File: config.mk
export PLATFORM = asap7
export DESIGN_NAME = fetch_sequencer
export DESIGN_NICKNAME = d
export VERILOG_FILES = /design/src/rtl/fetch_sequencer.sv
export SDC_FILE = /design/constraint.sdc
export NUM_CORES = 1
export LEC_CHECK = 0
export BUFFER_PORTS_ARGS = -buffer_cell BUFx2_ASAP7_75t_R
export CAP_MARGIN = 15
export CORE_MARGIN = 1.5
export CORE_UTILIZATION = 59
export CORNER = TC
export DETAILED_ROUTE_END_ITERATION = 10
export GPL_ROUTABILITY_DRIVEN = 0
export PLACE_DENSITY = 0.85
export SYNTH_ARGS = -nofsm -noshare
export SYNTH_HDL_FRONTEND = slang
export SYNTH_SLANG_ARGS = --single-unit
File: constraint.sdc
# times in ps, capacitances in fF
create_clock -name clk -period 760 [get_ports clk]
set_input_delay 76 -clock clk [delete_from_list [all_inputs] [get_ports clk]]
set_output_delay 76 -clock clk [all_outputs]
set_load 2 [all_outputs]
File: src/rtl/fetch_sequencer.sv
`default_nettype none
// ============================================================================
//  Module      : fetch_sequencer
//  Description : Upstream control stage. For each 16-bit command it fetches
//                the command word, reads two operands, hands them to the alu,
//                and writes the result back over the shared request bus.
//                Command layout: [15:13] op, [12:9] srcA, [8:5] srcB,
//                [4:1] dst, [0] next (1 = continue with pc+1, 0 = halt).
//
//  Ports       : clk, rst_n          clock / async active-low reset
//                start               1-cycle pulse, runs from pc=0 (IDLE/HALT)
//                give_com            command read strobe, adr = pc
//                give_data           operand read strobe, adr = operand addr
//                write               write-back strobe, adr = dst, then result
//                adr                 address / write-back data bus
//                dv, com, data       memory response
//                alu_dvi, alu_op,
//                alu_a, alu_b        alu request
//                alu_dvo, alu_p      alu response
//                busy, halted, pc    status
//                err                 sticky timeout flag
//
//  Macro       : FETCH_SEQ_TIMEOUT_EN - enables the per-WAIT-state timeout
//                (TIMEOUT_CYC cycles) that sets err and forces HALT. When
//                undefined, WAIT states wait forever and err is tied low.
//
//  Revision    : 1.0 - initial release
// ============================================================================
module fetch_sequencer #(
    parameter int AW          = 4,
    parameter int DW          = 4,
    parameter int CW          = 16,
    parameter int TIMEOUT_CYC = 255
) (
    input  logic          clk,
    input  logic          rst_n,
    input  logic          start,
    output logic          give_com,
    output logic          give_data,
    output logic          write,
    output logic [AW-1:0] adr,
    input  logic          dv,
    input  logic [CW-1:0] com,
    input  logic [DW-1:0] data,
    output logic          alu_dvi,
    output logic [2:0]    alu_op,
    output logic [DW-1:0] alu_a,
    output logic [DW-1:0] alu_b,
    input  logic          alu_dvo,
    input  logic [DW-1:0] alu_p,
    output logic          busy,
    output logic          halted,
    output logic [AW-1:0] pc,
    output logic          err
);

    typedef enum logic [3:0] {
        S_IDLE       = 4'd0,
        S_FETCH_REQ  = 4'd1,
        S_FETCH_WAIT = 4'd2,
        S_OPA_REQ    = 4'd3,
        S_OPA_WAIT   = 4'd4,
        S_OPB_REQ    = 4'd5,
        S_OPB_WAIT   = 4'd6,
        S_EXEC       = 4'd7,
        S_EXEC_WAIT  = 4'd8,
        S_WB_ADR     = 4'd9,
        S_WB_DATA    = 4'd10,
        S_HALT       = 4'd11
    } state_t;

    state_t        r_state;
    logic [3:0]    r_srcb;
    logic [3:0]    r_dst;
    logic          r_next;
    logic [DW-1:0] r_res;

    logic w_start_ok;
    logic w_tmo;

    assign w_start_ok = start && ((r_state == S_IDLE) || (r_state == S_HALT));

`ifdef FETCH_SEQ_TIMEOUT_EN
    localparam int TW = $clog2(TIMEOUT_CYC + 1);

    logic [TW-1:0] r_cnt;
    logic          w_in_wait;
    logic          w_resp;

    assign w_in_wait = (r_state == S_FETCH_WAIT) || (r_state == S_OPA_WAIT) ||
                       (r_state == S_OPB_WAIT)   || (r_state == S_EXEC_WAIT);
    assign w_resp    = (dv && ((r_state == S_FETCH_WAIT) || (r_state == S_OPA_WAIT) ||
                               (r_state == S_OPB_WAIT))) ||
                       (alu_dvo && (r_state == S_EXEC_WAIT));
    // The counter reads 0 in the first cycle of a WAIT state, so the
    // timeout fires in the TIMEOUT_CYC-th cycle spent waiting.
    assign w_tmo     = w_in_wait && !w_resp && (r_cnt == TW'(TIMEOUT_CYC - 1));

    always_ff @(posedge clk or negedge rst_n) begin
        if (!rst_n) begin
            r_cnt <= '0;
        end else if (w_in_wait) begin
            r_cnt <= r_cnt + 1'b1;
        end else begin
            r_cnt <= '0;
        end
    end

    always_ff @(posedge clk or negedge rst_n) begin
        if (!rst_n) begin
            err <= 1'b0;
        end else if (w_start_ok) begin
            err <= 1'b0;
        end else if (w_tmo) begin
            err <= 1'b1;
        end
    end
`else
    logic w_unused_tmo;

    assign w_unused_tmo = (TIMEOUT_CYC > 0);
    assign w_tmo        = 1'b0;
    assign err          = 1'b0;
`endif

    // Outputs are registered and assigned on the transition into the state
    // they belong to, so each strobe is high exactly during its REQ state.
    always_ff @(posedge clk or negedge rst_n) begin
        if (!rst_n) begin
            r_state   <= S_IDLE;
            r_srcb    <= '0;
            r_dst     <= '0;
            r_next    <= 1'b0;
            r_res     <= '0;
            give_com  <= 1'b0;
            give_data <= 1'b0;
            write     <= 1'b0;
            adr       <= '0;
            alu_dvi   <= 1'b0;
            alu_op    <= '0;
            alu_a     <= '0;
            alu_b     <= '0;
            busy      <= 1'b0;
            halted    <= 1'b0;
            pc        <= '0;
        end else begin
            give_com  <= 1'b0;
            give_data <= 1'b0;
            write     <= 1'b0;
            alu_dvi   <= 1'b0;

            case (r_state)
                S_IDLE, S_HALT: begin
                    if (start) begin
                        r_state  <= S_FETCH_REQ;
                        pc       <= '0;
                        adr      <= '0;
                        give_com <= 1'b1;
                        busy     <= 1'b1;
                        halted   <= 1'b0;
                    end
                end

                S_FETCH_REQ: r_state <= S_FETCH_WAIT;

                S_FETCH_WAIT: begin
                    if (dv) begin
                        alu_op    <= com[15:13];
                        r_srcb    <= com[8:5];
                        r_dst     <= com[4:1];
                        r_next    <= com[0];
                        adr       <= AW'(com[12:9]);
                        give_data <= 1'b1;
                        r_state   <= S_OPA_REQ;
                    end else if (w_tmo) begin
                        r_state <= S_HALT;
                        busy    <= 1'b0;
                        halted  <= 1'b1;
                    end
                end

                S_OPA_REQ: r_state <= S_OPA_WAIT;

                S_OPA_WAIT: begin
                    if (dv) begin
                        alu_a     <= data;
                        adr       <= AW'(r_srcb);
                        give_data <= 1'b1;
                        r_state   <= S_OPB_REQ;
                    end else if (w_tmo) begin
                        r_state <= S_HALT;
                        busy    <= 1'b0;
                        halted  <= 1'b1;
                    end
                end

                S_OPB_REQ: r_state <= S_OPB_WAIT;

                S_OPB_WAIT: begin
                    if (dv) begin
                        alu_b   <= data;
                        alu_dvi <= 1'b1;
                        r_state <= S_EXEC;
                    end else if (w_tmo) begin
                        r_state <= S_HALT;
                        busy    <= 1'b0;
                        halted  <= 1'b1;
                    end
                end

                S_EXEC: r_state <= S_EXEC_WAIT;

                S_EXEC_WAIT: begin
                    if (alu_dvo) begin
                        r_res   <= alu_p;
                        adr     <= AW'(r_dst);
                        write   <= 1'b1;
                        r_state <= S_WB_ADR;
                    end else if (w_tmo) begin
                        r_state <= S_HALT;
                        busy    <= 1'b0;
                        halted  <= 1'b1;
                    end
                end

                // Second write-back beat carries the result on the address bus.
                S_WB_ADR: begin
                    adr     <= AW'(r_res);
                    r_state <= S_WB_DATA;
                end

                S_WB_DATA: begin
                    if (r_next) begin
                        pc       <= pc + 1'b1;
                        adr      <= pc + 1'b1;
                        give_com <= 1'b1;
                        r_state  <= S_FETCH_REQ;
                    end else begin
                        busy    <= 1'b0;
                        halted  <= 1'b1;
                        r_state <= S_HALT;
                    end
                end

                default: begin
                    r_state <= S_IDLE;
                    busy    <= 1'b0;
                    halted  <= 1'b0;
                end
            endcase
        end
    end

endmodule
`default_nettype wire

# == Word level (Yosys, flattened, before mapping) ==
# Index checks and enable logic that the tools add are counted.
# classes
n_eq_ne,18
multipliers,0
add_sub_neg,1
n_bitwise,1
div,0
n_reduce_logical,14
n_shift,0
muxes,28
magnitude_cmp,0
# ops
op,n
two-way mux 4 bit,11
one-hot mux 4 bit (11 select lines),1
one-hot mux 4 bit (6 select lines),1
"== test 4 x 3 -> 1 bit, second input constant",4
"== test 4 bit, second input constant",4
"!= test 2 bit, second input constant",7
two-way mux 1 bit,11
OR reduction 9 bit,1
"== test 4 x 2 -> 1 bit, second input constant",2
one-hot mux 4 bit (2 select lines),1
AND reduction 2 bit,4
one-hot mux 1 bit (3 select lines),2
AND reduction 3 bit,2
AND reduction 6 bit,1
nonzero test 6 bit,1
AND reduction 5 bit,1
"adder 4 x 1 -> 4 bit, second input constant",1
"== test 4 x 1 -> 1 bit, second input constant",1
logical NOT 4 bit,1
OR reduction 2 bit,2
one-hot mux 1 bit (2 select lines),1
nonzero test 2 bit,1
inverter 1 bit,1
# word_totals
latchBits,0
ramBits,0
wordCells,78
regBits,42
out_inout_bits,26
mem_bits_ro,0
mem_count,0

# == Logic depth before layout (Yosys ltp) ==
# Gate-level depths: netlist (run 1).
# logic_depth
word_depth,4
ltp_mapped,7

# == Least setup slack after synthesis (run 1) ==
# No wires, ideal clock.
# synth_timing
path_type,register -> register
start,register r_state[2]
end,register adr[0]
path_slack_ps,507.3
n_path_buf,1
path_stages_with_launch,7
period_less_slack_ps,252.7
required_time_ps,736.5
setup_ps,23.5
arrival_ps,229.2
path_cell_list,DFFASRHQNx1 -> INVx2 -> AND4x1 -> BUFx2 -> AOI221x1 -> AND5x1 -> AOI21x1
# synth_via
elab_chain_len,4
elab_cells_between_ends,16
classes_between,11 x eq/ne; 1 x mux; 4 x reduce/logical
# synth_lines
element,line,rtl
"start, declared",72,state_t r_state;
"start signal, assigned",130,r_state <= S_IDLE;
"start signal, assigned",155,r_state <= S_FETCH_REQ;
"start signal, assigned",164,S_FETCH_REQ: r_state <= S_FETCH_WAIT;
== test 4 bit or logical NOT 4 bit (tied branches),152,case (r_state)
OR reduction 2 bit,152,
nonzero test 6 bit (no source line) or != test 2 bit (tied branches),n/a,
AND reduction 6 bit (no source line),n/a,
"end signal, assigned",172,adr <= AW'(com[12:9]);
"end signal, assigned",187,adr <= AW'(r_srcb);
"end signal, assigned",216,adr <= AW'(r_dst);
"end, declared",41,"output logic [AW-1:0] adr,"
# Parallel ways exist; a longest one is shown, timed or not.
# A chain may end at the register's enable or synchronous reset.

# == Worst setup path in the final report (run 1) ==
# layout_timing
start,register r_state[3]
end,register r_state[0]
# layout_via
elab_chain_len,4
elab_cells_between_ends,20
classes_between,16 x eq/ne; 1 x mux; 3 x reduce/logical
# layout_lines
element,line
== test 4 bit or logical NOT 4 bit (tied branches),152
OR reduction 2 bit,152
!= test 2 bit (no source line),n/a
AND reduction 5 bit (no source line),n/a
# Parallel ways exist; a longest one is shown, timed or not.

==> key figures, run 1 <==
Outcome
  – Status: finished clean

Pwr
  – Cell Pwr Density: slightly above 8000 nW/µm²
  – Clock power share: under 10%
  – Net Sw Power: approximately 130 µW
  – P_int: between 150 and 200 µW
  – Gate power share: around half
  – Power, Total: 322 µW
  – Net Sw Frac: around two fifths
  – Leakage: 0.0260 µW
  – Reg power frac: 40.6%
  – Peak supply drop: between 1500 and 2000 µV

Clocking
  – Reg clk slew, reported paths: 41 ps
  – Post-CTS Setup Bufs: 0
  – CTS tree: done
  – CTS resizes: 0
  – H-Tree Depth: 2
  – Max clock buf depth: 2
  – Cts hold-fix bufs: 0
  – Clk Latency, worst-skew pair: around 57 ps
  – Clock sink count: 42
  – TritonCTS Buffers: 5
  – Root Buffer: BUFx2

Timing
  – Pins Over Slew Limit: 0
  – RSZ-0062 raised after global routing: false
  – Setup total negative slack: 0 ps
  – Post-layout min period: between 300 and 400 ps
  – Fin crit share: 45.5%
  – Worst-Margin Slew: ~180 ps
  – Fin Hold WS: between 30 and 40 ps
  – Slew margin rel.: ~45%
  – Fmax: between 2 and 3 GHz
  – Final WS setup: between 400 and 500 ps
  – Hold Vio Cnt, Final: 0
  – Worst clock skew: around 6.9 ps
  – Setup violators final: 0

Synthesis
  – Unique masters post-synth: 35
  – Prevailing post-synth register cell: DFFASRHQNx1
  – Synthesized area: about 33 µm²
  – Post-synthesis sequential area ratio: 48.1%
  – Async SR Flop Fraction: 100%
  – Leading area contributor after synthesis: DFFASRHQNx1
  – Mean Syn Cell Area: approximately 0.14 µm²
  – Number of synthesized register bits: 42
  – Synth area leaders: DFFASRHQNx1, AO21x1, AND2x2
  – Syn Inst Count: ~230
  – YS warnings: 1
  – Count leader, synth: DFFASRHQNx1
  – Top cell type's share of synthesized area: between 40% and 50%
  – Synth top cells by count: DFFASRHQNx1, AO21x1, INVx1, AND2x2, OA21x2

Min path
  – Hold Crit Class: input port to flop

Cells and area
  – Synth-to-layout area growth: 19.3%
  – Post-route cell area: between 30 and 40 µm²
  – # fillers: ~310
  – Nets: 350
  – Diodes inserted: 0
  – Share of post-route cells with drive strength above 1: 33.9%

Place
  – DP Wirelength: 497 µm
  – Pre-CTS setup slack: approximately 430 ps
  – I/O Buffers: 53
  – Area after DPL: 38.9 µm²

Critical path
  – Crit-path cells: INVx2, AO211x2, AO21x1, AND4x1, AO21x1
  – Critical path's most frequent cell: AO21x1
  – Worst Path Arrival: 385 ps
  – Critical Path Fanout Max: 21
  – Setup CP Type: flop to flop
  – Kind of cell adding the most delay to the critical path: flip-flops
  – Worst Path Required: around 800 ps
  – Slowest CP cell: DFFASRHQNx1
  – CP bufs+invs: 1
  – Crit path launch type: flop
  – CP endpoint kind: flop
  – Max stage delay on crit path: ~130 ps

Routing
  – Average routed wire per standard cell: roughly 1.7 µm
  – Initial DRT Pass Iterations: 4
  – DR vias/cell: approximately 6.4
  – # DRC: 0
  – DRT M2 WL: 212 µm
  – Antenna Nets Post-Route: 0
  – Wire length on M3: just over 300 µm
  – Iter 0 DRT Violations: between 70 and 80
  – DR WL M4: between 80 and 90 µm
  – Routed vias: approximately 2400
  – Total wire length: between 600 and 700 µm

Global routing
  – Largest net degree at the start of global routing: 43
  – Total GRT Usage: under 10%
  – First-pass GRT wire length: about 1000 µm
  – Vias in the first global route: between 2000 and 2500
  – GRT overflow: 0

Die
  – Core area: between 50 and 60 µm²
  – I/O Pins: 55
  – Row count: 27
  – Die area: 110 µm²
  – Initial core utilization: roughly three fifths
  – Die extent in x: approximately 10 µm
  – Die height: roughly 10 µm

Job
  – Max-cap violations: 0
[state kept, by name, summed over array words and instances, names as in the netlist, 3 cells and up]
name	flops
r_srcb	4
r_dst	4
pc	4
alu_op	3
alu_a	4
r_res	4
adr	4
r_state	4
alu_b	4
[final cells by class]
class,instances,area (µm²),area share (%)
sequential,42,15.9,40.3
multi-input combinational,138,13.9,35.2
timing repair buffer,53,3.86,9.79
tie,43,1.88,4.76
inverter,38,1.75,4.43
tap,54,1.57,3.99
clock buffer,6,0.437,1.11
clock inverter,2,0.160,0.406
[power groups by stage]
stage	clock [µW]	sequential, µW	combinational, µW
4_1_cts	30.9	130	162
2_1_floorplan	0	117	155
3_3_place_gp	0	132	159
3_5_place_dp	0	133	161
5_1_grt	32.5	133	169
6_report	30.8	131	161
[per-layer routing]
| metal | vias to the layer above | track usage [%] | share of wire, % |
|---|---|---|---|
| M5 | 0 | 3.10 | 5.3 |
| M6 | 0 | 0 | 0 |
| M7 | - | 0 | 0 |
| M4 | 38 | 2.92 | 13 |
| M2 | 1281 | 15.7 | 33 |
| M3 | 187 | 14.0 | 48 |
| M1 | 911 | - | - |
[placed cells by master (no fill, tap or decap), types with 3 or more instances in the layout]
cell / n
AND2x2: 17
AND3x1: 4
AND4x1: 4
AND5x1: 3
AO21x1: 37
AOI21x1: 6
BUFx2: 59
DFFASRHQNx1: 42
INVx1: 33
INVx2: 4
NAND2x1: 11
NOR2x1: 7
OA21x2: 14
OR3x1: 5
OR4x1: 9
TIEHIx1: 42
XNOR2x2: 3
[metrics by stage]
step                utilization [%]  cells
global placement               71.6    368
CTS                            72.7    376
finish                         72.7    376
floorplan                         -    275
detailed placement             71.6    368
global route                   72.7    376
[logic make-up after synthesis]
group / share of synthesized area [%]
simple gates: 19.9
compound gates: 20.7
buf+inv: 9.65
flops: 48.1
xor+xnor: 1.45
other cells: 0.264
[worst register-to-register path: cells and delay by family, from the launching register on]
| kind | cells | stage delay (ps) |
|---|---|---|
| AO/OA/AOI/OAI | 3 | 107 |
| buffers and inverters | 1 | 56 |
| flip-flops | 1 | 127 |
| AND/OR/NAND/NOR | 1 | 38 |
[path summary, 6_finish.rpt]
kind,from,endpoint,slack (ps),cells past startpoint
hold / removal,com[8],r_srcb[3]$_DFFE_PN0P_,32,2
setup / recovery,r_state[3]$_DFFE_PN0P_,r_state[0]$_DFFE_PN0P_,414,5
hold reg to reg,adr[0]$_DFFE_PN0P_,adr[0]$_DFFE_PN0P_,56,1
max in group asynchronous,rst_n,pc[0]$_DFFE_PN0P_,671,1
min in group asynchronous,rst_n,alu_b[0]$_DFFE_PN0P_,47,1
setup reg to reg,r_state[3]$_DFFE_PN0P_,r_state[0]$_DFFE_PN0P_,414,5
Note: power is estimated with default switching activity, not from simulation.
==> inputs of run 2 (changes only) <==
--- a/config.mk
+++ b/config.mk
@@ -5,14 +5,15 @@
 export SDC_FILE = /design/constraint.sdc
 export NUM_CORES = 1
 export LEC_CHECK = 0
+export ABC_AREA = 1
 export BUFFER_PORTS_ARGS = -buffer_cell BUFx2_ASAP7_75t_R
 export CAP_MARGIN = 15
 export CORE_MARGIN = 1.5
-export CORE_UTILIZATION = 59
+export CORE_UTILIZATION = 56
 export CORNER = TC
 export DETAILED_ROUTE_END_ITERATION = 10
 export GPL_ROUTABILITY_DRIVEN = 0
-export PLACE_DENSITY = 0.85
+export PLACE_DENSITY = 0.81
 export SYNTH_ARGS = -nofsm -noshare
 export SYNTH_HDL_FRONTEND = slang
 export SYNTH_SLANG_ARGS = --single-unit
==> constraint.sdc (replaced) <==
# times in ps, capacitances in fF
create_clock -name clk -period 350 [get_ports clk]
set_input_delay 35 -clock clk [delete_from_list [all_inputs] [get_ports clk]]
set_output_delay 35 -clock clk [all_outputs]
set_load 2 [all_outputs]
==> run 2 against run 1 <==
Clock power is 120% higher. Count of clock-buffer cells in the layout is the same. Global-route usage is 0.11 points lower. Total power increased by 140%. Largest cell class is now multi-input gates. Via count is 3.5% higher. Synthesized cell count rose by 15%. Fmax grew 18%. Non-clock buffer count rose by 11.
==> key figures, run 2 <==
Critical path
  – Worst Path Required: about 390 ps
  – R2R Setup Slk: about 57 ps
  – Crit path launch type: flop
  – Worst Path Arrival: between 300 and 400 ps
  – FF-to-FF End: r_srcb[3]$_DFFE_PN0P_
  – CP endpoint kind: flop
  – Reg2Reg Launch Point: r_state[2]$_DFFE_PN0P_
  – Setup CP Type: flop to flop
  – Critical Path Fanout Max: 17
  – Path depth of the worst reg2reg path: 4

Global routing
  – Total GRT Usage: approximately 7%
  – Vias in the first global route: ~2500
  – First-pass GRT wire length: roughly 1100 µm
  – Largest net degree at the start of global routing: 43
  – GRT overflow: 0

Outcome
  – Status: finished clean

Clocking
  – Max clock buf depth: 2
  – H-Tree Depth: 2
  – CTS tree: done
  – TritonCTS Buffers: 5
  – Root Buffer: BUFx2
  – Reg clk slew, reported paths: approximately 40 ps
  – Clock sink count: 42
  – Clk Latency, worst-skew pair: around 57 ps

Routing
  – Average routed wire per standard cell: roughly 1.6 µm
  – DR vias/cell: approximately 5.8
  – Initial DRT Pass Iterations: 4
  – Routed vias: 2502
  – Iter 0 DRT Violations: 59
  – DR WL M4: roughly 60 µm
  – Total wire length: between 600 and 700 µm
  – Wire length on M3: roughly 340 µm
  – Antenna Nets Post-Route: 0
  – DRT M2 WL: between 200 and 300 µm
  – # DRC: 0

Synthesis
  – Synth area leaders: DFFASRHQNx1, NOR2x1, AO21x1
  – Count leader, synth: INVx1
  – Async SR Flop Fraction: 100%
  – Leading area contributor after synthesis: DFFASRHQNx1
  – Number of synthesized register bits: 42
  – Syn Inst Count: 268
  – Synth top cells by count: INVx1, DFFASRHQNx1, NOR2x1, AO21x1, NAND2x1
  – Unique masters post-synth: 29
  – YS warnings: 1
  – Mean Syn Cell Area: 0.136 µm²
  – Synthesized area: about 36 µm²
  – Top cell type's share of synthesized area: 43.8%
  – Post-synthesis sequential area ratio: 43.8%
  – Prevailing post-synth register cell: DFFASRHQNx1

Min path
  – Min-delay src: com[14]
  – Hold Crit Class: input port to flop
  – Hold Path End: alu_op[1]$_DFFE_PN0P_
  – Hold Path Cell Cnt: 3

Job
  – Max-cap violations: 0

Cells and area
  – # fillers: about 360
  – Most frequent cells in the layout: BUFx2, INVx1, DFFASRHQNx1, TIEHIx1, NOR2x1
  – Reg area: 15.9 µm²
  – Share of post-route cells with drive strength above 1: 27.9%
  – Synth-to-layout area growth: 21.6%
  – Nets: roughly 400
  – Diodes inserted: 0
  – Most common cell after layout, fill and taps aside: BUFx2
  – Area occupied by multi-input gates: around 17 µm²

Timing
  – Setup violators final: 0
  – Post-layout min period: 293 ps
  – Setup total negative slack: 0 ps
  – Fmax: 3.41 GHz
  – Final WS setup: between 50 and 60 ps
  – Worst-Margin Slew: between 150 and 200 ps
  – Worst clock skew: 5.64 ps
  – RSZ-0062 raised after global routing: false
  – Hold Vio Cnt, Final: 0
  – Slew margin rel.: approximately 42%
  – Pins Over Slew Limit: 0
  – Fin crit share: 83.8%

Die
  – Die area: about 120 µm²
  – Core area: ~63 µm²
  – Die extent in x: about 11 µm
  – Initial core utilization: roughly 58%
  – Row count: 29
  – I/O Pins: 55
  – Die height: 11.1 µm

Place
  – Pre-CTS setup slack: 61.8 ps
  – DP Wirelength: between 500 and 600 µm
  – I/O Buffers: between 50 and 60

Pwr
  – Cell Pwr Density: between 15000 and 20000 nW/µm²
  – Peak supply drop: between 4000 and 5000 µV
  – Power, Total: 769 µW
  – Leakage: around 0.029 µW
-- run 2: worst max-delay path by stage --
stage / cells after the start / startpoint / slack (ps) / endpoint
floorplan: 7 / r_state[0]$_DFFE_PN0P_ / 94 / pc[0]$_DFFE_PN0P_
global placement: 4 / r_state[2]$_DFFE_PN0P_ / 69 / r_dst[1]$_DFFE_PN0P_
detailed placement: 4 / r_state[2]$_DFFE_PN0P_ / 62 / r_dst[2]$_DFFE_PN0P_
CTS: 4 / r_state[2]$_DFFE_PN0P_ / 56 / r_srcb[3]$_DFFE_PN0P_
global route: 4 / r_state[2]$_DFFE_PN0P_ / 44 / r_srcb[3]$_DFFE_PN0P_
finish: 4 / r_state[2]$_DFFE_PN0P_ / 57 / r_srcb[3]$_DFFE_PN0P_
-- run 2: logic make-up (layout without fill, tap and decap cells) --
| kind of cell | after synthesis | count (layout) | synth area share (%) |
|---|---|---|---|
| AO/OA/AOI/OAI | 64 | 64 | 18.5 |
| buffers and inverters | 62 | 126 | 9.70 |
| other | 2 | 43 | 0.240 |
| AND/OR/NAND/NOR | 97 | 97 | 27.3 |
| XOR/XNOR | 1 | 1 | 0.441 |
| flip-flops | 42 | 42 | 43.8 |
-- run 2: area by class of cell --
class / instances / share of cell area (%)
tie: 43 / 4.25
inverter: 54 / 5.93
sequential: 42 / 36.0
clock inverter: 2 / 0.363
timing repair buffer: 64 / 10.6
clock buffer: 6 / 0.989
multi-input combinational: 162 / 38.1
tap: 58 / 3.82
-- run 2: where the power goes --
group / total [µW] / internal, µW / switching (µW) / leakage, µW
Sequential: 273 / 219 / 53.6 / 0.00713
Clock: 66.8 / 19.9 / 46.9 / 0.000588
Combinational: 429 / 172 / 257 / 0.0213
Total: 769 / 411 / 358 / 0.0290
-- run 2: what timing repair did --
action	in CTS	in global routing
endpoints found under the hold margin	15	0
hold buffers	11	0
setup buffers	0	0
gates resized for setup	0	0
-- run 2: per-stage QoR --
stage	util, %	cells	hold WS [ps]	cell area, µm²
2_1_floorplan	-	309	13.8	38.2
3_3_place_gp	68.0	412	56.2	42.8
3_5_place_dp	68.0	412	57.0	42.8
4_1_cts	70.2	431	3.36	44.2
5_1_grt	70.2	431	1.84	44.2
6_report	70.2	431	3.59	44.2
-- run 2: critical path, cell delays in order (launching register included) --
cell,delay (ps)
DFFASRHQNx1,100
NAND2x1,48
NOR2x2,41
NAND2x2,51
OA21x2,34
-- run 2: routing by layer --
metal  GRT usage [%]  up-vias  part of all wire [%]
M7                 0        -                     0
M6                 0        0                     0
M5              2.70        0                   5.2
M4              2.25       38                   8.6
M3              14.5      153                    49
M2              15.5     1314                    37
M1                 -      997                     -
==> inputs of run 3 (changes only) <==
==> constraint.sdc (replaced) <==
# times in ps, capacitances in fF
create_clock -name clk -period 270 [get_ports clk]
set_input_delay 27 -clock clk [delete_from_list [all_inputs] [get_ports clk]]
set_output_delay 27 -clock clk [all_outputs]
set_load 2 [all_outputs]
==> run 3 against run 2 <==
Utilization is 2.8 points higher. Global-route usage up 0.40 points. First-iteration DRC count fell by 14%. Setup slack worse by 45 ps. Combinational power up 40%. Largest power group unchanged.
==> key figures, run 3 (synthesis gave the netlist of run 2 again) <==
Timing
  – Fin crit share: ~96%
  – Slew margin rel.: 42.9%
  – Worst-Margin Slew: around 180 ps
  – Hold Vio Cnt, Final: 0
  – Setup violators final: 0
  – Fmax: 3.87 GHz
  – Worst clock skew: around 5.6 ps
  – RSZ-0062 raised after global routing: false
  – Post-layout min period: 258 ps
  – Pins Over Slew Limit: 0
  – Setup total negative slack: 0 ps

Global routing
  – Total GRT Usage: 7.55%
  – First-pass GRT wire length: 1210 µm
  – GRT overflow: 0
  – Vias in the first global route: 2527
  – Largest net degree at the start of global routing: between 40 and 50

Min path
  – Hold Path Cell Cnt: 3
  – Hold Crit Class: input port to flop

Pwr
  – Peak supply drop: approximately 6000 µV
  – Leakage: between 0.03 and 0.04 µW
  – Cell Pwr Density: between 20000 and 25000 nW/µm²

Die
  – Die area: approximately 120 µm²
  – Core area: 63.0 µm²
  – Row count: 29
  – I/O Pins: 55
  – Die extent in x: between 10 and 15 µm
  – Die height: between 10 and 15 µm
  – Initial core utilization: between 50 and 60%

Routing
  – DR WL M4: about 63 µm
  – Average routed wire per standard cell: approximately 1.6 µm
  – DR vias/cell: about 6
  – DRT M2 WL: around 260 µm
  – Antenna Nets Post-Route: 0
  – # DRC: 0
  – Routed vias: about 2600
  – Total wire length: approximately 730 µm
  – Initial DRT Pass Iterations: 4
  – Wire length on M3: around 370 µm
  – Iter 0 DRT Violations: about 50

Cells and area
  – Share of post-route cells with drive strength above 1: between 30% and 40%
  – Diodes inserted: 0
  – Synth-to-layout area growth: 26.3%
  – Nets: 423
  – Most frequent cells in the layout: BUFx2, INVx1, DFFASRHQNx1, TIEHIx1, NOR2x1
  – Post-route cell area: 46.0 µm²
  – # fillers: 365
  – Most common cell after layout, fill and taps aside: BUFx2

Clocking
  – H-Tree Depth: 2
  – Clk Latency, worst-skew pair: 56 ps
  – CTS resizes: 0
  – Reg clk slew, reported paths: 41 ps
  – Max clock buf depth: 2
  – Clock sink count: 42
  – TritonCTS Buffers: 5
  – CTS tree: done
  – Root Buffer: BUFx2

Job
  – Max-cap violations: 0

Place
  – Area after DPL: around 43 µm²
  – I/O Buffers: 53
  – DP Wirelength: around 560 µm

Critical path
  – Crit path launch type: flop
  – Worst Path Arrival: roughly 300 ps
  – CP endpoint kind: flop
  – Setup CP Type: flop to flop
  – R2R Setup Slk: roughly 12 ps
  – Worst Path Required: ~310 ps
  – Path depth of the worst reg2reg path: 7
  – Critical Path Fanout Max: 9

Outcome
  – Status: finished clean
[run 3: through the flow]
stage	power (µW)	instances	hold WS [ps]	worst slack [ps]	util (%)
finish	1020	453	1.10	11.6	72.9
global route	1060	453	0.129	2.27	72.9
CTS	1020	445	0.597	15.2	72.0
detailed placement	926	416	52.0	0.171	68.5
global placement	916	416	52.3	5.78	68.5
floorplan	824	309	5.84	13.7	-
[run 3: power breakdown]
| group | switching [µW] | internal (µW) | total, µW |
|---|---|---|---|
| sequential | 48.3 | 284 | 332 |
| clock | 62.2 | 25.9 | 88.0 |
| combinational | 361 | 239 | 600 |
[run 3: metal layers]
metal / up-vias / GRT usage [%]
M1: 1041 / -
M7: - / 0
M3: 164 / 15.6
M6: 0 / 0
M2: 1402 / 16.2
M5: 2 / 2.73
M4: 39 / 2.25
[run 3: final cells by class]
cell class                 count  area (µm²)  area share, %
sequential                    42        15.9           34.6
timing repair buffer          86        6.40           13.9
inverter                      54        2.62           5.71
tap                           58        1.69           3.68
clock buffer                   6       0.437          0.952
clock inverter                 2       0.160          0.349
tie                           43        1.88           4.09
multi-input combinational    162        16.8           36.6
[run 3: critical path, stage by stage (launching register included)]
cell         delay (ps)
DFFASRHQNx1          62
BUFx3                30
NAND2x2              24
INVx5                15
NAND2x2              22
NOR2x1               43
NOR2x1               22
AO21x1               20
[run 3: what timing repair did]
| action | in CTS | in global routing |
|---|---|---|
| hold endpoints to repair | 24 | 10 |
| hold buffers | 20 | 8 |
| setup buffers | 1 | 0 |
| setup endpoints to repair | 9 | 0 |
[run 3: final timing paths]
path	startpoint	end
setup reg to reg	r_state[1]$_DFFE_PN0P_	alu_a[1]$_DFFE_PN0P_
setup / recovery	r_state[1]$_DFFE_PN0P_	alu_a[1]$_DFFE_PN0P_
min in group asynchronous	rst_n	alu_a[0]$_DFFE_PN0P_
hold / removal	com[8]	r_srcb[3]$_DFFE_PN0P_
hold reg to reg	halted$_DFFE_PN0P_	halted$_DFFE_PN0P_
max in group asynchronous	rst_n	r_dst[1]$_DFFE_PN0P_
